--- src/rtl/enc_ctrl_pkg.sv ---
// enc_ctrl_pkg: shared homing FSM state codes and default SEEK timeout.
// Revision 1.0
`default_nettype none

package enc_ctrl_pkg;

  typedef enum logic [1:0] {
    ST_IDLE  = 2'b00,
    ST_SEEK  = 2'b01,
    ST_HOMED = 2'b10,
    ST_FAULT = 2'b11
  } home_state_e;

  // One second at 100 MHz
  localparam int unsigned TIMEOUT_CYC_DEF = 100_000_000;

endpackage

`default_nettype wire

--- src/rtl/quad_decoder.sv ---
// quad_decoder: samples A/B/Z, flags x4 quadrature steps, illegal jumps and Z rising edges.
// Revision 1.0
`default_nettype none

module quad_decoder (
  input  logic clk,
  input  logic rst_n,
  input  logic enc_a,
  input  logic enc_b,
  input  logic enc_z,
  output logic step,
  output logic step_up,
  output logic illegal,
  output logic z_rise
);

  logic [2:0] s1_q, s1_d;
  logic [2:0] s2_q, s2_d;
  logic       seed_q, seed_d;
  logic       hist_ok_q, hist_ok_d;
  logic [1:0] ab_chg;

  always_ff @(posedge clk or negedge rst_n) begin
    if (!rst_n) begin
      s1_q      <= '0;
      s2_q      <= '0;
      seed_q    <= 1'b0;
      hist_ok_q <= 1'b0;
    end else begin
      s1_q      <= s1_d;
      s2_q      <= s2_d;
      seed_q    <= seed_d;
      hist_ok_q <= hist_ok_d;
    end
  end

  // Edges are trusted only once s2 holds a real pin sample rather than the reset value.
  always_comb begin
    s1_d      = {enc_a, enc_b, enc_z};
    s2_d      = s1_q;
    seed_d    = 1'b1;
    hist_ok_d = seed_q;
    ab_chg    = s1_q[2:1] ^ s2_q[2:1];
    step      = hist_ok_q & ((ab_chg == 2'b01) | (ab_chg == 2'b10));
    illegal   = hist_ok_q & (ab_chg == 2'b11);
    // Sequence 00->01->11->10 counts up exactly when previous A differs from current B.
    step_up   = s2_q[2] ^ s1_q[1];
    z_rise    = hist_ok_q & s1_q[0] & ~s2_q[0];
  end

endmodule

`default_nettype wire

--- src/rtl/enc_home_ctrl.sv ---
// enc_home_ctrl: quadrature position counter with Z-index homing FSM, SEEK timeout and error count.
// Revision 1.0
`default_nettype none

module enc_home_ctrl
  import enc_ctrl_pkg::*;
#(
  parameter int          POS_W       = 16,
  parameter int unsigned TIMEOUT_CYC = TIMEOUT_CYC_DEF
) (
  input  logic                    I_CLK_100MHZ,
  input  logic                    I_RST_N,
  input  logic                    I_ENC_A,
  input  logic                    I_ENC_B,
  input  logic                    I_ENC_Z,
  input  logic                    I_HOME_REQ,
  input  logic                    I_ABORT,
  output logic signed [POS_W-1:0] O_POS,
  output logic                    O_DIR,
  output logic                    O_BUSY,
  output logic                    O_HOMED,
  output logic                    O_FAULT,
  output logic [1:0]              O_STATE,
  output logic [7:0]              O_ERR_CNT
);

  localparam int TMR_W = (TIMEOUT_CYC > 1) ? $clog2(TIMEOUT_CYC) : 1;
  localparam logic [TMR_W-1:0] TMR_LAST = TMR_W'(TIMEOUT_CYC - 1);

  home_state_e      state_q, state_d;
  logic [TMR_W-1:0] timer_q, timer_d;
  logic [POS_W-1:0] pos_q, pos_d;
  logic             dir_q, dir_d;
  logic [7:0]       err_q, err_d;

  logic step, step_up, illegal, z_rise;

  quad_decoder u_dec (
    .clk     (I_CLK_100MHZ),
    .rst_n   (I_RST_N),
    .enc_a   (I_ENC_A),
    .enc_b   (I_ENC_B),
    .enc_z   (I_ENC_Z),
    .step    (step),
    .step_up (step_up),
    .illegal (illegal),
    .z_rise  (z_rise)
  );

  always_ff @(posedge I_CLK_100MHZ or negedge I_RST_N) begin
    if (!I_RST_N) begin
      state_q <= ST_IDLE;
      timer_q <= '0;
      pos_q   <= '0;
      dir_q   <= 1'b0;
      err_q   <= '0;
    end else begin
      state_q <= state_d;
      timer_q <= timer_d;
      pos_q   <= pos_d;
      dir_q   <= dir_d;
      err_q   <= err_d;
    end
  end

  always_comb begin
    state_d = state_q;
    timer_d = timer_q;
    pos_d   = pos_q;
    dir_d   = dir_q;
    err_d   = err_q;

    if (step) begin
      pos_d = step_up ? (pos_q + POS_W'(1)) : (pos_q - POS_W'(1));
      dir_d = step_up;
    end
    if (illegal && (err_q != 8'hFF)) begin
      err_d = err_q + 8'd1;
    end

    unique case (state_q)
      ST_SEEK: begin
        timer_d = timer_q + TMR_W'(1);
        if (I_ABORT) begin
          state_d = ST_IDLE;
        end else if (z_rise) begin
          // Index wins over a coincident step: the step is dropped entirely.
          state_d = ST_HOMED;
          pos_d   = '0;
          dir_d   = dir_q;
        end else if (timer_q == TMR_LAST) begin
          state_d = ST_FAULT;
        end
      end
      ST_FAULT: begin
        if (I_ABORT) begin
          state_d = ST_IDLE;
        end else if (I_HOME_REQ) begin
          state_d = ST_SEEK;
          timer_d = '0;
        end
      end
      default: begin
        if (I_HOME_REQ && !I_ABORT) begin
          state_d = ST_SEEK;
          timer_d = '0;
        end
      end
    endcase
  end

  assign O_POS     = pos_q;
  assign O_DIR     = dir_q;
  assign O_BUSY    = (state_q == ST_SEEK);
  assign O_HOMED   = (state_q == ST_HOMED);
  assign O_FAULT   = (state_q == ST_FAULT);
  assign O_STATE   = state_q;
  assign O_ERR_CNT = err_q;

endmodule

`default_nettype wire
--- config.mk ---
export PLATFORM = asap7
export DESIGN_NAME = enc_home_ctrl
export DESIGN_NICKNAME = d
export VERILOG_FILES = /design/src/rtl/enc_ctrl_pkg.sv /design/src/rtl/quad_decoder.sv /design/src/rtl/enc_home_ctrl.sv
export SDC_FILE = /design/constraint.sdc
export NUM_CORES = 1
export LEC_CHECK = 0
export CORE_AREA = 1.5 1.5 12.6 10.1
export CORNER = BC
export DETAILED_ROUTE_END_ITERATION = 10
export DIE_AREA = 0 0 14.1 11.6
export DONT_BUFFER_PORTS = 1
export PLACE_DENSITY = 0.77
export SYNTH_ARGS = -nofsm -noshare
export SYNTH_HDL_FRONTEND = slang
export SYNTH_SLANG_ARGS = --single-unit
--- constraint.sdc ---
# times in ps, capacitances in fF
create_clock -name I_CLK_100MHZ -period 582 [get_ports I_CLK_100MHZ]
set_input_delay 29.1 -clock I_CLK_100MHZ [delete_from_list [all_inputs] [get_ports I_CLK_100MHZ]]
set_output_delay 29.1 -clock I_CLK_100MHZ [all_outputs]
set_load 1 [all_outputs]
==> results by group, run 1 <==
Logic synthesis
  • Syn Inst Count: 407
  • Count of state elements after synthesis: 62
  • Seq/Total Area, Yosys: 0.436
  • Netlist Area Pre-Place: roughly 54 um2
  • Yosys cell types: 33
  • Syn_area_per_cell: 0.132 um2
  • Warning count from the yosys run: 1

Route
  • DR WL/cell: 1.76 um
  • Initial DRC count: 112
  • TritonRoute pass-1 iters: 3
  • Drt via density: 6.97
  • WL final: about 950 um
  • Post-route ant nets: 0
  • M3 wire length: 456 um
  • DRC viols: 0
  • Vias: 3763
  • M4 WL: 109 um
  • Wl on M2: 372 um

Global routing
  • GRT Overall Usage: 0.0715
  • Vias in the first global route: 3331
  • Total grt overflow: 0
  • Largest net degree at the start of global routing: 63
  • First-pass GRT wire length: 1560 um

CTS
  • Insertion delay of the later-clocked pin in the worst-skew pair: 47 ps
  • CTS tree: done
  • Cts bufs inserted: 9
  • H-tree depth: 3
  • Clock Path Buffers: 2
  • Clk pin slew, worst setup/hold paths: 18 ps
  • Clk sink count: 62
  • Post-CTS Setup Inserts: 0
  • Clk root buf: BUFx4

Worst setup path
  • Max FO, Critical Path: 22
  • CP startpoint kind: flip-flop
  • CP max stage cell: INVx1
  • CP bufs+invs: 2
  • Max incr delay on CP: 55 ps
  • Worst setup EP type: flip-flop
  • CP delay by family, top: XOR/XNOR gates
  • Crit path arrival time: around 400 ps
  • Most used cell along the critical path: XNOR2x2
  • Setup CP Type: flip-flop to flip-flop
  • Worst-path cell chain: XNOR2x2 > INVx1 > FAx1 > INVx1 > OA31x2 > OA22x2 > XNOR2x2 > AND2x2 > XNOR2x2 > AND2x2
  • Worst Path Required: just over 600 ps

Power and ir drop
  • PwrDens: 9080 nW/um2
  • LEAKAGE: 29.1 nW
  • Net Sw Power: 0.217 mW
  • Total power: 0.540 mW
  • Maximum VDD drop: 4.02 mV
  • Seq pwr share: 0.426
  • Cell internal pwr: around 0.32 mW
  • Comb power frac: 0.348
  • Clock power frac: 0.227
  • Switching share of total power: 0.401

Finish
  • Multi-input gate area: between 20 and 30 um2
  • Nets@finish: 481
  • Fraction of layout cells with a size suffix above 1: 0.213
  • Area growth, synth to finish: 10.4%
  • Flip-flop and latch area: 23.5 um2
  • FILL cells: 533
  • Ant. Diodes: 0

STA
  • Final-report hold violation count: 0
  • RSZ-0062 raised after global routing: false
  • Relative max-transition margin: 0.336
  • Final setup fails: 0
  • Final Skew: 3.01 ps
  • Slew Viols, Final: 0
  • Maximum clock rate: 2720 MHz
  • Period minus WS final: 367 ps
  • Final Cycle Share: 0.631
  • Setup TNS: 0 ps
  • Worst Tran Pin Value: 213 ps

Floorplanning
  • Die Area: 164 um2
  • Overall die height: 11.6 um
  • Row count: 31
  • Ports: 37
  • Core Region: 92.7 um2
  • Initial Utilization: 0.582
  • Die width: 14.1 um

Outcome
  • Outcome: finished clean

Place
  • Port bufs: 0
  • Gpl congestion: approximately 0.53
  • Hpwl dp: 683 um

Run
  • Max_cap viols: 0

Min path
  • Min-delay worst type: primary input to flip-flop
==> power by group through the flow <==
stage / Sequential (mW) / Combinational (mW) / Clock (mW)
global route: 0.233 / 0.198 / 0.128
CTS: 0.229 / 0.189 / 0.124
detailed placement: 0.232 / 0.183 / 0
finish: 0.230 / 0.188 / 0.123
global placement: 0.231 / 0.181 / 0
floorplan: 0.203 / 0.200 / 0
==> worst paths after layout <==
kind / startpoint / end / slack, ps / depth (start not counted)
worst max-delay path: u_dec.s1_q[1] / O_POS[8] / 215 / 10
worst min-delay path: I_HOME_REQ / O_STATE[1] / 1 / 3
worst max register to register: u_dec.s1_q[1] / O_POS[8] / 215 / 10
worst min register to register: u_dec.hist_ok_d / u_dec.hist_ok_q / 32 / 1
max in group asynchronous: I_RST_N / timer_q[17] / 517 / 1
min in group asynchronous: I_RST_N / O_POS[8] / 17 / 1
==> kinds of logic (layout without fill, tap and decap cells) <==
group           after synthesis  count (layout)  synth area share
xor+xnor                     21              21            0.0625
compound gates               76              76             0.148
other cells                   1              63          0.000812
buf+inv                     102             111            0.0950
fa+ha+maj                     1               1           0.00379
flops                        62              62             0.436
simple gates                144             144             0.254
==> Yosys cell counts <==
cell type / n / area, um2
NAND2x1: 8 / 0.700
AOI22x1: 1 / 0.146
OA31x2: 1 / 0.219
INVx1: 82 / 3.59
TIEHIx1: 1 / 0.0437
AO211x2: 1 / 0.233
AOI21x1: 4 / 0.467
OA21x2: 12 / 1.22
BUFx2: 19 / 1.39
OR5x1: 10 / 1.17
NOR3x1: 1 / 0.160
AO21x1: 35 / 3.06
AO21x2: 1 / 0.102
OR4x1: 17 / 1.74
OAI22x1: 1 / 0.146
AND4x1: 7 / 0.714
NAND3x1: 1 / 0.160
OA211x2: 8 / 0.933
FAx1: 1 / 0.204
XNOR2x2: 21 / 3.37
AND2x2: 20 / 1.75
DFFASRHQNx1: 62 / 23.5
OR3x2: 3 / 0.306
OR3x1: 29 / 2.54
AO32x1: 1 / 0.117
OAI21x1: 8 / 0.933
BUFx6f: 1 / 0.146
OA22x2: 1 / 0.146
AND5x1: 8 / 0.933
AND3x1: 25 / 2.19
AO22x1: 2 / 0.262
OR2x2: 5 / 0.437
NOR2x1: 10 / 0.875
==> layout make-up <==
class / count / area share
clock buffer: 10 / 0.0194
clock inverter: 6 / 0.00906
inverter: 82 / 0.0603
multi-input combinational: 242 / 0.424
sequential: 62 / 0.395
tap: 62 / 0.0304
tie: 63 / 0.0463
timing repair buffer: 13 / 0.0159
==> tightest hold or removal path, cell delays in order <==
cell	delay, ps
INVx1	5
AO21x1	14
AO32x1	13
==> placed cells by master, fill, tap and decap left out, drive strengths merged, types with 4 or more instances in the layout <==
| master | Yosys | final |
|---|---|---|
| OA211 | 8 | 8 |
| TIEHI | 1 | 63 |
| BUF | 20 | 23 |
| INV | 82 | 88 |
| AND2 | 20 | 20 |
| OR4 | 17 | 17 |
| OA21 | 12 | 12 |
| DFFASRHQN | 62 | 62 |
| AOI21 | 4 | 4 |
| AO21 | 36 | 36 |
| AND4 | 7 | 7 |
| NAND2 | 8 | 8 |
| XNOR2 | 21 | 21 |
| OR2 | 5 | 5 |
| NOR2 | 10 | 10 |
| AND5 | 8 | 8 |
| OR3 | 32 | 32 |
| OR5 | 10 | 10 |
| OAI21 | 8 | 8 |
| AND3 | 25 | 25 |
==> flip-flops by register name, indices dropped and copies added (netlist names) <==
register         flops
timer_q             27
u_dec.s1_q           3
O_ERR_CNT            8
O_STATE              2
u_dec.hist_ok_q      1
O_DIR                1
u_dec.hist_ok_d      1
u_dec.s2_q           3
O_POS               16
==> stage by stage <==
step | utilization | hold WS, ps | setup slack (ps) | cells | cell area (um2)
global placement | 0.614 | 14.3 | 229 | 511 | 56.9
global route | 0.642 | 0.186 | 204 | 540 | 59.5
detailed placement | 0.614 | 13.6 | 221 | 511 | 56.9
finish | 0.642 | 1.42 | 215 | 540 | 59.5
floorplan | - | 12.2 | 277 | 469 | 56.6
CTS | 0.642 | 1.31 | 218 | 540 | 59.5
==> timing repair <==
item / CTS / global route
endpoints found under the hold margin: 67 / 0
gates resized for setup: 0 / 0
hold buffers: 13 / 0
==> routing by layer <==
| metal | GRT usage | share of wire |
|---|---|---|
| M2 | 0.170 | 0.39 |
| M3 | 0.135 | 0.48 |
| M6 | 0 | 0 |
| M7 | 0 | 0 |
| M4 | 0.0327 | 0.11 |
| M5 | 0.0122 | 0.015 |
Power figures use the tool's default switching activity.
==> inputs of run 2 (changes only) <==
Clock period 582 ps to 380 ps, I/O delays scaled along.
==> run 2 against run 1 <==
  * Clock power up 47%
  * Routed wire length up 1.9%
  * Die area unchanged
  * Critical endpoint unchanged
  * Total power up 52%
  * Register-to-register slack worse by 150 ps
  * Count of clock-buffer cells in the layout up 3
  * Global-route usage up 0.15 points
  * Core utilization up 0.35 points
  * Critical path type unchanged
==> results by group, run 2 (synthesized netlist as in run 1, its figures left out) <==
Finish
  • Fin cells: 545 (was 540)
  • Ant. Diodes: 0 (unchanged)
  • Largest register by flop count: timer_q (unchanged)
  • Leading cell type in the layout, fill and taps excluded: INVx1 (unchanged)
  • Number of flip-flops under the largest register name: 27 (unchanged)
  • Area growth, synth to finish: 11.0% (was 10.4%)
  • Fraction of layout cells with a size suffix above 1: 0.222 (was 0.213)
  • Design area: 59.8 um2 (was 59.5 um2)
  • Nets@finish: 486 (was 481)
  • Most frequent cells in the layout: INVx1, TIEHIx1, DFFASRHQNx1 (unchanged)

STA
  • Relative max-transition margin: 0.318 (was 0.336)
  • Final Skew: 2.92 ps (was 3.01 ps)
  • Maximum clock rate: 3170 MHz (was 2720 MHz)
  • Final setup fails: 0 (unchanged)
  • Final-report hold violation count: 0 (unchanged)
  • Final Cycle Share: 0.829 (was 0.631)
  • Worst Tran Pin Value: 218 ps (was 213 ps)
  • Period minus WS final: 315 ps (was 367 ps)
  • Slew Viols, Final: 0 (unchanged)
  • RSZ-0062 raised after global routing: false (unchanged)
  • Setup TNS: 0 ps (unchanged)

Worst setup path
  • Worst-path cell chain: XNOR2x2 > INVx1 > FAx1 > INVx1 > OA31x2 > OA22x2 > XNOR2x2 > AND2x2 > XNOR2x2 > AND2x2 (unchanged)
  • Max FO, Critical Path: 22 (unchanged)
  • Max incr delay on CP: 50 ps (was 55 ps)
  • CP max stage cell: DFFASRHQNx1 (was INVx1)
  • CP bufs+invs: 2 (unchanged)
  • Setup CP Type: flip-flop to flip-flop (unchanged)
  • CP delay by family, top: XOR/XNOR gates (unchanged)
  • CP startpoint kind: flip-flop (unchanged)
  • Most used cell along the critical path: XNOR2x2 (unchanged)
  • Worst setup EP type: flip-flop (unchanged)
  • Worst Path Required: 412 ps (was 616 ps)
  • Crit path arrival time: 347 ps (was 401 ps)

Outcome
  • Outcome: finished clean (unchanged)

Floorplanning
  • Ports: 37 (unchanged)
  • Initial Utilization: 0.582 (unchanged)
  • Core Region: 92.7 um2 (unchanged)
  • Row count: 31 (unchanged)
  • Die Area: 164 um2 (unchanged)
  • Die width: 14.1 um (unchanged)
  • Overall die height: 11.6 um (unchanged)

Route
  • Post-route ant nets: 0 (unchanged)
  • Initial DRC count: 64 (was 112)
  • Drt via density: 6.95 (was 6.97)
  • Wl on M2: 374 um (was 372 um)
  • TritonRoute pass-1 iters: 4 (was 3)
  • DRC viols: 0 (unchanged)
  • WL final: 970 um (was 952 um)
  • Vias: 3789 (was 3763)
  • DR WL/cell: 1.78 um (was 1.76 um)
  • M4 WL: 102 um (was 109 um)
  • M3 wire length: 479 um (was 456 um)

Power and ir drop
  • LEAKAGE: 29.3 nW (was 29.1 nW)
  • Total power: 0.823 mW (was 0.540 mW)
  • Maximum VDD drop: 7.46 mV (was 4.02 mV)
  • PwrDens: 13800 nW/um2 (was 9080 nW/um2)

Global routing
  • GRT Overall Usage: 0.0731 (was 0.0715)
  • Largest net degree at the start of global routing: 63 (unchanged)
  • Total grt overflow: 0 (unchanged)
  • Vias in the first global route: 3456 (was 3331)
  • First-pass GRT wire length: 1600 um (was 1560 um)

CTS
  • CTS tree: done (unchanged)
  • Clk root buf: BUFx4 (unchanged)
  • Clock Path Buffers: 2 (unchanged)
  • Clk pin slew, worst setup/hold paths: 16 ps (was 18 ps)
  • Post-CTS sizing: 0 (unchanged)
  • Clk sink count: 62 (unchanged)
  • H-tree depth: 3 (unchanged)
  • Insertion delay of the later-clocked pin in the worst-skew pair: 46 ps (was 47 ps)
  • Cts bufs inserted: 9 (unchanged)
  • Hold buffer count at CTS: 17 (was 13)
  • Post-CTS Setup Inserts: 0 (unchanged)

Place
  • DP Area: 57.0 um2 (was 56.9 um2)
  • Port bufs: 0 (unchanged)
  • Cell total after placement: 512 (was 511)
  • Hpwl dp: 702 um (was 683 um)
  • Gpl congestion: 0.541 (was 0.534)

Min path
  • Min-delay worst type: primary input to asynchronous set/reset pin (was primary input to flip-flop)

Run
  • Max_cap viols: 0 (unchanged)
## run 2: final timing paths
check / startpoint / to / slack [ps] / cells past startpoint
setup / recovery: u_dec.s1_q[1] / O_POS[8] / 65 / 10
hold / removal: I_RST_N / O_POS[12] / 4 / 1
setup reg to reg: u_dec.s1_q[1] / O_POS[8] / 65 / 10
hold reg to reg: u_dec.s1_q[0] / u_dec.s2_q[0] / 32 / 1
max in group asynchronous: I_RST_N / u_dec.s1_q[1] / 323 / 1
min in group I_CLK_100MHZ: I_HOME_REQ / O_STATE[0] / 5 / 3
## run 2: worst reg2reg max path, delay by kind of cell (launching register included)
kind | cells | stage delay, ps
adder cells (fa/ha/maj) | 1 | 32
XOR/XNOR | 3 | 93
AO/OA/AOI/OAI | 2 | 48
AND/OR/NAND/NOR | 2 | 28
flip-flops | 1 | 50
buffers and inverters | 2 | 51
## run 2: routing by layer
metal	up-vias	track usage
M7	-	0
M6	0	0
M5	2	0.0134
M4	25	0.0305
M3	213	0.144
M2	2097	0.169
M1	1452	-
## run 2: through the flow
| stage | hold slack (ps) | utilization | worst slack (ps) |
|---|---|---|---|
| after floorplan | 2.10 | - | 75.5 |
| after global placement | 5.69 | 0.615 | 74.8 |
| after detailed placement | 4.00 | 0.615 | 68.3 |
| after CTS | 4.67 | 0.646 | 65.7 |
| after global routing | 4.01 | 0.646 | 53.4 |
| final | 4.03 | 0.646 | 64.9 |
## run 2: layout make-up
cell class	instances	area, um2
Fill cell	528	32.8
Multi-Input combinational cell	242	25.2
Sequential cell	62	23.5
Inverter	82	3.59
Tie cell	63	2.76
Tap cell	62	1.81
Clock buffer	13	1.41
Timing Repair Buffer	18	1.33
Clock inverter	3	0.219
## run 2: report_power, final
part           total (mW)  internal (mW)  switching [mW]  leakage (nW)
Combinational       0.289          0.157           0.132          21.3
Clock               0.181         0.0905          0.0909          1.22
Sequential          0.353          0.256          0.0967          6.71
Total               0.823          0.503           0.320          29.3
==> inputs of run 3 (changes only) <==
Clock period 380 ps to 295 ps, I/O delays scaled along.
==> run 3 against run 2 <==
  * Total power rose by 34%
  * Die area did not move
  * Sequential cell count did not move
  * Critical path depth fell by 1
  * Core utilization rose by 1.1 points
  * Via count rose by 3.5%
  * Clock skew rose by 0.32 ps
==> results by group, run 3 (synthesized netlist as in run 1, its figures left out) <==
Floorplanning
  • Die Area: 164 um2 (unchanged)
  • Core Region: 92.7 um2 (unchanged)
  • Die width: 14.1 um (unchanged)
  • Ports: 37 (unchanged)
  • Overall die height: 11.6 um (unchanged)
  • Row count: 31 (unchanged)
  • Initial Utilization: 0.582 (unchanged)

Finish
  • Number of flip-flops under the largest register name: 27 (unchanged)
  • Largest register by flop count: timer_q (unchanged)
  • Flip-flop and latch area: 23.5 um2 (unchanged)
  • Leading cell type in the layout, fill and taps excluded: INVx1 (unchanged)
  • Fraction of layout cells with a size suffix above 1: 0.236 (was 0.222)
  • FILL cells: 512 (was 528)
  • Design area: 60.8 um2 (was 59.8 um2)
  • Most frequent cells in the layout: INVx1, TIEHIx1, DFFASRHQNx1 (unchanged)
  • Ant. Diodes: 0 (unchanged)
  • Nets@finish: 495 (was 486)
  • Area growth, synth to finish: 12.9% (was 11.0%)
  • Multi-input gate area: 25.2 um2 (unchanged)

Place
  • Port bufs: 0 (unchanged)
  • DP Area: 57.8 um2 (was 57.0 um2)
  • Hpwl dp: 706 um (was 702 um)
  • Gpl congestion: 0.545 (was 0.541)

Global routing
  • Gr busiest metal: M2 (unchanged)
  • GRT Overall Usage: 0.0750 (was 0.0731)
  • Grt M4 use: 0.0303 (was 0.0305)
  • Largest net degree at the start of global routing: 63 (unchanged)
  • M3 usage: 0.139 (was 0.144)
  • M2 usage: 0.181 (was 0.169)
  • Vias in the first global route: 3423 (was 3456)
  • First-pass GRT wire length: 1630 um (was 1600 um)
  • Total grt overflow: 0 (unchanged)

STA
  • Relative max-transition margin: 0.274 (was 0.318)
  • Setup TNS: 0 ps (unchanged)
  • RSZ-0062 raised after global routing: false (unchanged)
  • Slew Viols, Final: 0 (unchanged)
  • Final Skew: 3.24 ps (was 2.92 ps)
  • Maximum clock rate: 3590 MHz (was 3170 MHz)
  • Worst Tran Pin Value: 232 ps (was 218 ps)
  • Final setup fails: 0 (unchanged)
  • Final-report hold violation count: 0 (unchanged)
  • Period minus WS final: 279 ps (was 315 ps)
  • Final Cycle Share: 0.945 (was 0.829)

Route
  • Initial DRC count: 109 (was 64)
  • TritonRoute pass-1 iters: 3 (was 4)
  • DR WL/cell: 1.78 um (about the same)
  • Post-route ant nets: 0 (unchanged)
  • Drt via density: 7.08 (was 6.95)
  • Vias: 3920 (was 3789)
  • DRC viols: 0 (unchanged)
  • WL final: 986 um (was 970 um)

CTS
  • Clk sink count: 62 (unchanged)
  • Clk root buf: BUFx4 (unchanged)
  • Cts bufs inserted: 9 (unchanged)
  • CTS tree: done (unchanged)
  • Clock Path Buffers: 2 (unchanged)
  • Clk pin slew, worst setup/hold paths: 16 ps (about the same)
  • H-tree depth: 3 (unchanged)
  • Insertion delay of the later-clocked pin in the worst-skew pair: 46 ps (about the same)

Worst setup path
  • Max FO, Critical Path: 14 (was 22)
  • R2r setup slk: 16 ps (was 65 ps)
  • CP startpoint kind: flip-flop (unchanged)
  • Crit path arrival time: 311 ps (was 347 ps)
  • CP max stage cell: DFFASRHQNx1 (unchanged)
  • Worst setup EP type: flip-flop (unchanged)
  • Setup CP Type: flip-flop to flip-flop (unchanged)
  • Worst-path cell chain: XNOR2x2 > INVx1 > BUFx3 > OR4x1 > AO22x1 > AO22x1 > OR4x1 > NAND2x1 > AO21x1 (was XNOR2x2 > INVx1 > FAx1 > INVx1 > OA31x2 > OA22x2 > XNOR2x2 > AND2x2 > XNOR2x2 > AND2x2)
  • CP bufs+invs: 2 (unchanged)
  • Worst Path Required: 327 ps (was 412 ps)
  • Max incr delay on CP: 51 ps (was 50 ps)
  • CP delay by family, top: simple AND/OR/NAND/NOR gates (was XOR/XNOR gates)

Power and ir drop
  • PwrDens: 18200 nW/um2 (was 13800 nW/um2)
  • LEAKAGE: 30.3 nW (was 29.3 nW)
  • Maximum VDD drop: 7.82 mV (was 7.46 mV)
  • Total power: 1.10 mW (was 0.823 mW)

Min path
  • Min-delay worst type: primary input to asynchronous set/reset pin (unchanged)

Outcome
  • Outcome: finished clean (unchanged)

Run
  • Max_cap viols: 0 (unchanged)
## run 3: worst paths after layout
| kind | to | cells after the start | from |
|---|---|---|---|
| min in group I_CLK_100MHZ | O_STATE[1] | 4 | I_HOME_REQ |
| hold reg to reg | u_dec.hist_ok_q | 1 | u_dec.hist_ok_d |
| setup / recovery | O_POS[15] | 9 | u_dec.s1_q[1] |
| hold / removal | O_POS[9] | 1 | I_RST_N |
| setup reg to reg | O_POS[15] | 9 | u_dec.s1_q[1] |
| max in group asynchronous | O_POS[1] | 1 | I_RST_N |
## run 3: final cells by class
class                      count  area share
clock buffer                  14      0.0280
clock inverter                 2     0.00240
inverter                      82      0.0590
multi-input combinational    242       0.415
sequential                    62       0.386
tap                           62      0.0297
tie                           63      0.0453
timing repair buffer          27      0.0347
## run 3: timing repair
| item | CTS | global route |
|---|---|---|
| setup buffers | 0 | 0 |
| gates resized for setup | 0 | 0 |
| setup endpoints to repair | 0 | 0 |
| hold endpoints to repair | 68 | 0 |
| hold buffers | 17 | 0 |
## run 3: layer usage
metal	part of all wire	wire length, um	up-vias
M7	0	0	-
M6	0	0	0
M5	0.021	21	0
M4	0.12	123	27
M3	0.47	466	254
M2	0.38	376	2169
M1	-	-	1470
## run 3: where the power goes
group	switching, mW	internal (mW)
combinational	0.188	0.213
sequential	0.111	0.330
clock	0.116	0.145
## run 3: worst register-to-register path, stage delays in order (launching register included)
cell and delay, ps:
DFFASRHQNx1 51, XNOR2x2 33, INVx1 16, BUFx3 26, OR4x1 34, AO22x1 24, AO22x1 25, OR4x1 32
NAND2x1 12, AO21x1 14
## run 3: metrics by stage
stage                      util  std cells  hold WS, ps  setup slack [ps]
after CTS                 0.657        554        0.283              18.6
final                     0.657        554        0.454              16.1
after detailed placement  0.623        521       -0.810              22.2
after global routing      0.657        554        0.441              6.95
after floorplan               -        469        -2.15             0.638
after global placement    0.623        521       -0.254              26.3
